`src/rtl/alu_pkg.sv`:
```
// Shared types for the ALU command driver: opcode encoding and driver FSM states.
// Default ALU width lives here so the driver and its parent agree on operand size.
package alu_pkg;

  localparam int WORD_W = 16;

  typedef enum logic [1:0] {
    OP_ADD = 2'b00,
    OP_SUB = 2'b01,
    OP_ENC = 2'b10,
    OP_DEC = 2'b11
  } alu_op_e;

  typedef enum logic [1:0] {
    S_IDLE   = 2'b00,
    S_WAIT   = 2'b01,
    S_VERIFY = 2'b10,
    S_RESP   = 2'b11
  } drv_state_e;

endpackage

```
`src/rtl/alu_cmd_driver.sv`:
```
// Sequential initiator for the combinational ALU; ALU_CHECK_EN adds an encrypt round-trip check.
// Latency SETTLE_CYC cycles accept->rsp_valid (2*SETTLE_CYC for checked encrypts).
// cmd_ready only in IDLE; response held stable until rsp_ready.
module alu_cmd_driver #(
  parameter int WORD_W     = alu_pkg::WORD_W,
  parameter int SETTLE_CYC = 1,
  parameter int CNT_W      = 8
) (
  input  logic              clk,
  input  logic              rst_n,
  input  logic              cmd_valid,
  output logic              cmd_ready,
  input  logic [1:0]        cmd_instr,
  input  logic [WORD_W-1:0] cmd_a,
  input  logic [WORD_W-1:0] cmd_b,
  output logic [1:0]        alu_instruction,
  output logic [WORD_W-1:0] alu_a,
  output logic [WORD_W-1:0] alu_b,
  input  logic [WORD_W-1:0] alu_result,
  output logic              rsp_valid,
  input  logic              rsp_ready,
  output logic [WORD_W-1:0] rsp_result,
  output logic [1:0]        rsp_instr,
  output logic [CNT_W-1:0]  op_count,
  output logic              chk_err
);

  import alu_pkg::*;

  localparam int SC_W = (SETTLE_CYC > 1) ? $clog2(SETTLE_CYC) : 1;
  localparam logic [SC_W-1:0] SC_LOAD = SC_W'(SETTLE_CYC - 1);

  drv_state_e        state_q, state_d;
  logic [SC_W-1:0]   cnt_q, cnt_d;
  logic [1:0]        instr_q, instr_d;
  logic [WORD_W-1:0] a_q, a_d;
  logic [WORD_W-1:0] b_q, b_d;
  logic              rsp_vld_q, rsp_vld_d;
  logic [WORD_W-1:0] rsp_res_q, rsp_res_d;
  logic [1:0]        rsp_instr_q, rsp_instr_d;
  logic [CNT_W-1:0]  op_cnt_q, op_cnt_d;

  logic cmd_hs;
  logic rsp_hs;
  logic settle_done;
  logic go_verify;

`ifdef ALU_CHECK_EN
  logic [WORD_W-1:0] orig_a_q, orig_a_d;
  logic              chk_err_q, chk_err_d;
`endif

  assign cmd_hs      = cmd_valid && cmd_ready;
  assign rsp_hs      = rsp_vld_q && rsp_ready;
  assign settle_done = (cnt_q == '0);
`ifdef ALU_CHECK_EN
  assign go_verify   = (instr_q == OP_ENC);
`else
  assign go_verify   = 1'b0;
`endif

  // State register
  always_ff @(posedge clk or negedge rst_n) begin
    if (!rst_n) begin
      state_q     <= S_IDLE;
      cnt_q       <= '0;
      instr_q     <= '0;
      a_q         <= '0;
      b_q         <= '0;
      rsp_vld_q   <= 1'b0;
      rsp_res_q   <= '0;
      rsp_instr_q <= '0;
      op_cnt_q    <= '0;
`ifdef ALU_CHECK_EN
      orig_a_q    <= '0;
      chk_err_q   <= 1'b0;
`endif
    end else begin
      state_q     <= state_d;
      cnt_q       <= cnt_d;
      instr_q     <= instr_d;
      a_q         <= a_d;
      b_q         <= b_d;
      rsp_vld_q   <= rsp_vld_d;
      rsp_res_q   <= rsp_res_d;
      rsp_instr_q <= rsp_instr_d;
      op_cnt_q    <= op_cnt_d;
`ifdef ALU_CHECK_EN
      orig_a_q    <= orig_a_d;
      chk_err_q   <= chk_err_d;
`endif
    end
  end

  // Next-state logic
  always_comb begin
    state_d = state_q;
    case (state_q)
      S_IDLE:   if (cmd_hs) state_d = S_WAIT;
      S_WAIT:   if (settle_done) state_d = go_verify ? S_VERIFY : S_RESP;
      S_VERIFY: if (settle_done) state_d = S_RESP;
      S_RESP:   if (rsp_hs) state_d = S_IDLE;
      default:  state_d = S_IDLE;
    endcase
  end

  // Datapath register updates
  always_comb begin
    cnt_d       = cnt_q;
    instr_d     = instr_q;
    a_d         = a_q;
    b_d         = b_q;
    rsp_vld_d   = rsp_vld_q;
    rsp_res_d   = rsp_res_q;
    rsp_instr_d = rsp_instr_q;
    op_cnt_d    = op_cnt_q;
`ifdef ALU_CHECK_EN
    orig_a_d    = orig_a_q;
    chk_err_d   = chk_err_q;
`endif
    case (state_q)
      S_IDLE: begin
        if (cmd_hs) begin
          instr_d = cmd_instr;
          a_d     = cmd_a;
          b_d     = cmd_b;
          cnt_d   = SC_LOAD;
`ifdef ALU_CHECK_EN
          orig_a_d = cmd_a;
`endif
        end
      end
      S_WAIT: begin
        if (!settle_done) begin
          cnt_d = cnt_q - SC_W'(1);
        end else if (go_verify) begin
          // alu_a keeps the ciphertext through VERIFY and is returned as the response
          instr_d = OP_DEC;
          a_d     = alu_result;
          cnt_d   = SC_LOAD;
        end else begin
          rsp_vld_d   = 1'b1;
          rsp_res_d   = alu_result;
          rsp_instr_d = instr_q;
        end
      end
`ifdef ALU_CHECK_EN
      S_VERIFY: begin
        if (!settle_done) begin
          cnt_d = cnt_q - SC_W'(1);
        end else begin
          rsp_vld_d   = 1'b1;
          rsp_res_d   = a_q;
          rsp_instr_d = OP_ENC;
          if (alu_result != orig_a_q) chk_err_d = 1'b1;
        end
      end
`endif
      S_RESP: begin
        if (rsp_hs) begin
          rsp_vld_d = 1'b0;
          op_cnt_d  = op_cnt_q + CNT_W'(1);
        end
      end
      default: ;
    endcase
  end

  // Outputs; cmd_ready is suppressed while reset is asserted
  always_comb begin
    cmd_ready       = (state_q == S_IDLE) && rst_n;
    alu_instruction = instr_q;
    alu_a           = a_q;
    alu_b           = b_q;
    rsp_valid       = rsp_vld_q;
    rsp_result      = rsp_res_q;
    rsp_instr       = rsp_instr_q;
    op_count        = op_cnt_q;
`ifdef ALU_CHECK_EN
    chk_err         = chk_err_q;
`else
    chk_err         = 1'b0;
`endif
  end

endmodule

```
`config.mk`:
```
export PLATFORM = ihp-sg13g2
export DESIGN_NAME = alu_cmd_driver
export DESIGN_NICKNAME = d
export VERILOG_FILES = /design/src/rtl/alu_pkg.sv /design/src/rtl/alu_cmd_driver.sv
export SDC_FILE = /design/constraint.sdc
export NUM_CORES = 1
export LEC_CHECK = 0
export BUFFER_PORTS_ARGS = -buffer_cell sg13g2_buf_4
export CORE_UTILIZATION = 48
export DETAILED_ROUTE_END_ITERATION = 7
export PLACE_DENSITY = 0.81
export SLEW_MARGIN = 15
export SYNTH_ARGS = -nofsm -noshare
export SYNTH_HDL_FRONTEND = slang
export SYNTH_SLANG_ARGS = --single-unit
export TNS_END_PERCENT = 5
```
`constraint.sdc`:
```
create_clock -name clk -period 1.14 [get_ports clk]
set_input_delay 0.057 -clock clk [delete_from_list [all_inputs] [get_ports clk]]
set_output_delay 0.057 -clock clk [all_outputs]
set_load 0.02 [all_outputs]
```
==> results.yml, run 1 <==
route:
  drc_errors: 0
  dr_wl_metal3_mm: 3.67
  wl_metal2_mm: 6.58
  wl_per_cell_um: 29.5
  dr_wl_metal4_um: 49
  vias: 1809
  drtIter0Drc: 93
  first_pass_iters: 4
  wirelength_mm: 10.3
  ant_nets: 0
  routed_via_density: 5.18
sta:
  final-max-slew-violation-count: 0
  rsz0062_at_grt: "no"
  min_period_over_period_pct: 84.1
  max_slew_margin_pct: 88.3
  finalCriticalPeriod_ns: 0.959
  hold_violations: 0
  setup_tns_ns: 0
  drv_fanout: 1
  tightest_slew_ns: 0.293
  clock-skew-final_ns: 0.00168
  fmax_mhz: 1040
  setup_viol: 0
clocking:
  clkLatencyLatePin_ns: 0.33
  root_buffer: "buf_4"
  clock-sinks: 63
  cts_tree: "done"
  cts.htree.levels: 4
  cts_made_buffers: 17
  cts_buffer_depth: 2
  clk_pin_slew_ns: 0.03
worst_setup_path:
  reg2reg_from: "state_q[1]$_DFFE_PN0P_"
  crit_type: "reg -> reg"
  cp_max_fo: 8
  cp.arrival_ns: 1.16
  r2r_end: "alu_b[11]$_DFFE_PN0P_"
  r2r_cells: 5
  required_ns: 1.35
  rrSetupSlack_ns: 0.18
  start_kind: "register"
  end_kind: "register"
global_routing:
  grt_pass1_wl_mm: 15.4
  grt_pass1_vias: 2032
  gr-total-overflow: 0
  grt_usage_pct: 8.34
  antenna_found_initial: 0
  grt_max_degree: 17
die:
  die_h_um: 132
  die_w_um: 132
  design.core.area_mm2: 0.00912
  rows: 25
  dieArea_mm2: 0.0175
  start_util_pct: 49.7
  taps: 0
  ios: 117
synthesis:
  synth_commonest_cells: "63 x dfrbpq_1, 52 x mux2_1, 7 x xnor2_1"
  yosysSeqAreaShare_pct: 68.2
  dominantRegCellSynth: "dfrbpq_1"
  synth_area_leaders: "dfrbpq_1 68%, mux2_1 21%, buf_16 3.0%"
  yosys.area.top_type_share_pct: 68.2
  yosysTopAreaCell: "dfrbpq_1"
  synth.avg_cell_area_um2: 30.2
  yosys_warnings: 1
  syn_nets: 204
  synth_cell_types: 19
  syn_inst: 150
  ys_ff_latch: 63
  yosysMostFrequentCell: "dfrbpq_1"
  synthesis.area_mm2: 0.00453
cells_and_area:
  antennaDiodeCount: 0
  drive_gt1_share_pct: 39.8
  area_growth_pct: 64.2
  nets: 404
  final_util_pct: 81.5
status:
  violations: "max-fanout violations"
  status: "finished, violations left"
hold_path:
  holdPathStages: 4
  hold_class: "in -> reg"
  min_to: "state_q[0]$_DFFE_PN0P_"
  min_from: "cmd_valid"
flow_run:
  max_cap_viol_count: 0
placement:
  io_buffer_count: 115
  dp_hpwl_mm: 7.41
  place_congestion: 0.546
power:
  p_per_area_mw_per_mm2: 654
  vdd_drop_max_mv: 6.05
  p_leak_nw: 194
==> placed cells by master (no fill, tap or decap), drive strengths merged <==
| cell type | instances |
|---|---|
| dfrbpq | 63 |
| nand2 | 3 |
| nor2 | 2 |
| nand3 | 3 |
| a21o | 1 |
| and4 | 2 |
| tielo | 1 |
| mux2 | 52 |
| nor2b | 1 |
| xor2 | 1 |
| xnor2 | 7 |
| inv | 1 |
| and2 | 2 |
| o21ai | 1 |
| nand4 | 3 |
| dlygate4sd3 | 52 |
| buf | 154 |
==> routing by layer <==
layer,global-route usage [%],share of wire (%),vias up
Metal5,0,0,-
Metal4,0,0.48,0
Metal3,10.4,36,12
Metal2,24.9,64,821
Metal1,-,-,976
==> worst max-delay path by stage <==
| stage | from | end | cells past startpoint | slack, ns |
|---|---|---|---|---|
| after floorplan | rsp_valid$_DFFE_PN0P_ | op_count[3]$_DFFE_PN0P_ | 4 | 0.28 |
| after global placement | state_q[0]$_DFFE_PN0P_ | rsp_result[4]$_DFFE_PN0P_ | 3 | 0.21 |
| after detailed placement | state_q[0]$_DFFE_PN0P_ | alu_b[11]$_DFFE_PN0P_ | 5 | 0.19 |
| after CTS | state_q[0]$_DFFE_PN0P_ | rsp_result[6]$_DFFE_PN0P_ | 3 | 0.18 |
| after global routing | state_q[1]$_DFFE_PN0P_ | alu_b[11]$_DFFE_PN0P_ | 5 | 0.09 |
| final | state_q[1]$_DFFE_PN0P_ | alu_b[11]$_DFFE_PN0P_ | 5 | 0.18 |
==> flip-flops by register name, indices dropped and copies added (netlist names) <==
signal / cells
op_count: 8
alu_b: 16
rsp_result: 16
rsp_instr: 2
state_q: 2
alu_a: 16
alu_instruction: 2
rsp_valid: 1
==> area by class of cell <==
class | instances | area, um2
tie | 1 | 7.26
clock buffer | 17 | 392
sequential | 63 | 3090
clock inverter | 1 | 5.44
timing repair buffer | 189 | 2700
multi-input combinational | 78 | 1240
fill | 305 | 1690
==> timing repair <==
item,4_1_cts,5_1_grt
hold endpoints to repair,53,0
resized for setup,0,0
hold buffers,52,0
setup buffers,0,0
==> cell families after synthesis <==
| family | after synthesis | share of synthesized area, % |
|---|---|---|
| AO/OA/AOI/OAI | 2 | 0.481 |
| XOR/XNOR | 8 | 2.57 |
| buffers and inverters | 8 | 4.33 |
| flip-flops | 63 | 68.2 |
| multiplexers | 52 | 20.8 |
| other | 1 | 0.160 |
| AND/OR/NAND/NOR | 16 | 3.45 |
==> where the power goes <==
part	internal, W	total [W]	switching [W]
logic	0.000185	0.000255	0.0000697
clock network	0.00106	0.00163	0.000573
registers	0.00298	0.00298	0
==> critical path, cell delays in order, from the launching register on <==
cell and delay [ns]:
dfrbpq_1 0.19, nor2_2 0.10, nand3_1 0.11, buf_1 0.12, buf_2 0.15, mux2_1 0.17
==> metrics by stage <==
step           worst slack [ns]  cell area [um2]  power [W]  hold WS (ns)  instances
2_1_floorplan             0.283             4530    0.00301         0.154        150
3_3_place_gp              0.209             6190    0.00314         0.251        279
4_1_cts                   0.178             7430    0.00489        0.0326        349
5_1_grt                  0.0896             7430    0.00500        0.0502        349
3_5_place_dp              0.187             6190    0.00314         0.252        279
6_report                  0.181             7430    0.00486        0.0326        349
Power figures use the tool's default switching activity.
==> run 2: changes to the inputs <==
==> constraint.sdc (replaced) <==
create_clock -name clk -period 0.9 [get_ports clk]
set_input_delay 0.045 -clock clk [delete_from_list [all_inputs] [get_ports clk]]
set_output_delay 0.045 -clock clk [all_outputs]
set_load 0.02 [all_outputs]
==> run 2 against run 1 <==
  * The flow still finishes with violations (max-fanout violations)
  * Clock skew grew 0.0011 ns
  * Critical path type is now reg -> out
  * Flip-flop and latch count is the same
  * Cell count grew 1.7%
  * Sequential share of layout area shrank 0.52 points
  * Highest routed layer unchanged
  * Critical path depth shrank 1
==> results.yml, run 2 (synthesis gave the netlist of run 1 again) <==
placement:
  place_congestion: 0.553
  place_area_mm2: 0.00625
  io_buffer_count: 115
  post-place-ws_ns: 0.0156
  dp_hpwl_mm: 7.48
  dp.cells: 284
die:
  design.core.area_mm2: 0.00912
  die_h_um: 132
  rows: 25
  start_util_pct: 49.7
  ios: 117
  die_w_um: 132
  dieArea_mm2: 0.0175
  taps: 0
sta:
  drv_fanout: 1
  setup_viol: 0
  final-max-slew-violation-count: 0
  setup_tns_ns: 0
  whs_ns: 0.0326
  finalCriticalPeriod_ns: 0.899
  fmax_mhz: 1110
  fin_ws_ns: 0.00105
  min_period_over_period_pct: 99.9
  tightest_slew_ns: 0.240
  hold_violations: 0
  clock-skew-final_ns: 0.00278
  rsz0062_at_grt: "yes"
  max_slew_margin_pct: 90.4
power:
  comb_power_share_pct: 5.2
  pwr-share-clk_pct: 33.6
  p_per_area_mw_per_mm2: 818
  power.switching_w: 0.000818
  switching_share_pct: 13.3
  vdd_drop_max_mv: 10.6
  p_leak_nw: 192
  p_int_w: 0.00534
  pwr-share-seq_pct: 61.2
clocking:
  cts_buffer_depth: 2
  root_buffer: "buf_4"
  clock-sinks: 63
  clk_pin_slew_ns: 0.03
  cts_made_buffers: 17
  cts_tree: "done"
  cts.htree.levels: 4
  clkLatencyLatePin_ns: 0.32
route:
  first_pass_iters: 4
  drc_errors: 0
  drtIter0Drc: 124
  wirelength_mm: 10.4
  ant_nets: 0
  routed_via_density: 5.15
  wl_per_cell_um: 29.2
  vias: 1828
global_routing:
  grt_usage_pct: 8.48
  grt_pass1_wl_mm: 15.7
  gr-total-overflow: 0
  antenna_found_initial: 0
  grt_pass1_vias: 2104
  grt_max_degree: 17
cells_and_area:
  antennaDiodeCount: 0
  area_growth_pct: 66.5
  final_cells: 355
  nets: 410
  nFillCells: 282
  final_cell_mix: "118 x buf_4, 61 x dfrbpq_1, 52 x mux2_1"
  drive_gt1_share_pct: 41.4
  fin_area_mm2: 0.00754
  layout_commonest_cell: "buf_4"
worst_setup_path:
  cp.arrival_ns: 0.85
  cp_max_fo: 3
  required_ns: 0.85
  crit_type: "reg -> out"
  end_kind: "output pin"
  start_kind: "register"
flow_run:
  max_cap_viol_count: 0
hold_path:
  hold_class: "in -> reg"
status:
  status: "finished, violations left"
  violations: "max-fanout violations"
-- run 2: power by group through the flow --
stage	sequential [W]	combinational, W	clock (W)
2_1_floorplan	0.00381	0.00000294	0
3_3_place_gp	0.00381	0.000169	0
3_5_place_dp	0.00381	0.000173	0
4_1_cts	0.00377	0.000316	0.00211
5_1_grt	0.00377	0.000337	0.00224
6_report	0.00377	0.000319	0.00207
-- run 2: final timing paths --
path                                                  end  slack (ns)  cells after the start                    start
setup / recovery                                cmd_ready       0.001                      4   state_q[1]$_DFFE_PN0P_
hold / removal                     state_q[0]$_DFFE_PN0P_        0.03                      4                cmd_valid
setup reg to reg                    alu_a[11]$_DFFE_PN0P_        0.02                      5   state_q[1]$_DFFE_PN0P_
hold reg to reg                   op_count[7]$_DFFE_PN0P_        0.28                      1  op_count[7]$_DFFE_PN0P_
max in group asynchronous  alu_instruction[0]$_DFFE_PN0P_        0.46                      3                    rst_n
min in group asynchronous       rsp_result[0]$_DFFE_PN0P_        0.10                      2                    rst_n
-- run 2: layer usage --
metal | routed length [um] | global-route usage (%) | vias up
Metal1 | - | - | 989
Metal2 | 6410 | 24.2 | 821
Metal3 | 3670 | 10.8 | 18
Metal4 | 270 | 0.729 | 0
Metal5 | 0 | 0 | -
-- run 2: timing repair --
action | 4_1_cts | 5_1_grt
hold buffers | 51 | 0
setup endpoints to repair | 1 | 42
endpoints found under the hold margin | 51 | 0
setup buffers | 1 | 1
gates resized for setup | 4 | 7
gates cloned | 0 | 0
-- run 2: worst max-delay path: stages (launching register included) --
cell      delay (ns)
dfrbpq_2        0.19
nor2_2          0.07
buf_2           0.08
and2_1          0.10
buf_8           0.08
-- run 2: final cells by class --
class | count | area (um2) | area share [%]
Timing Repair Buffer | 195 | 2800 | 37.2
Tie cell | 1 | 7.26 | 0.0963
Clock buffer | 17 | 392 | 5.20
Sequential cell | 63 | 3090 | 41.0
Clock inverter | 1 | 5.44 | 0.0722
Multi-Input combinational cell | 78 | 1240 | 16.5
-- run 2: stage by stage --
stage               power, W  utilization (%)
finish               0.00616             82.6
global route         0.00635             82.6
CTS                  0.00619             82.3
detailed placement   0.00398             68.6
global placement     0.00398             68.6
floorplan            0.00381                -
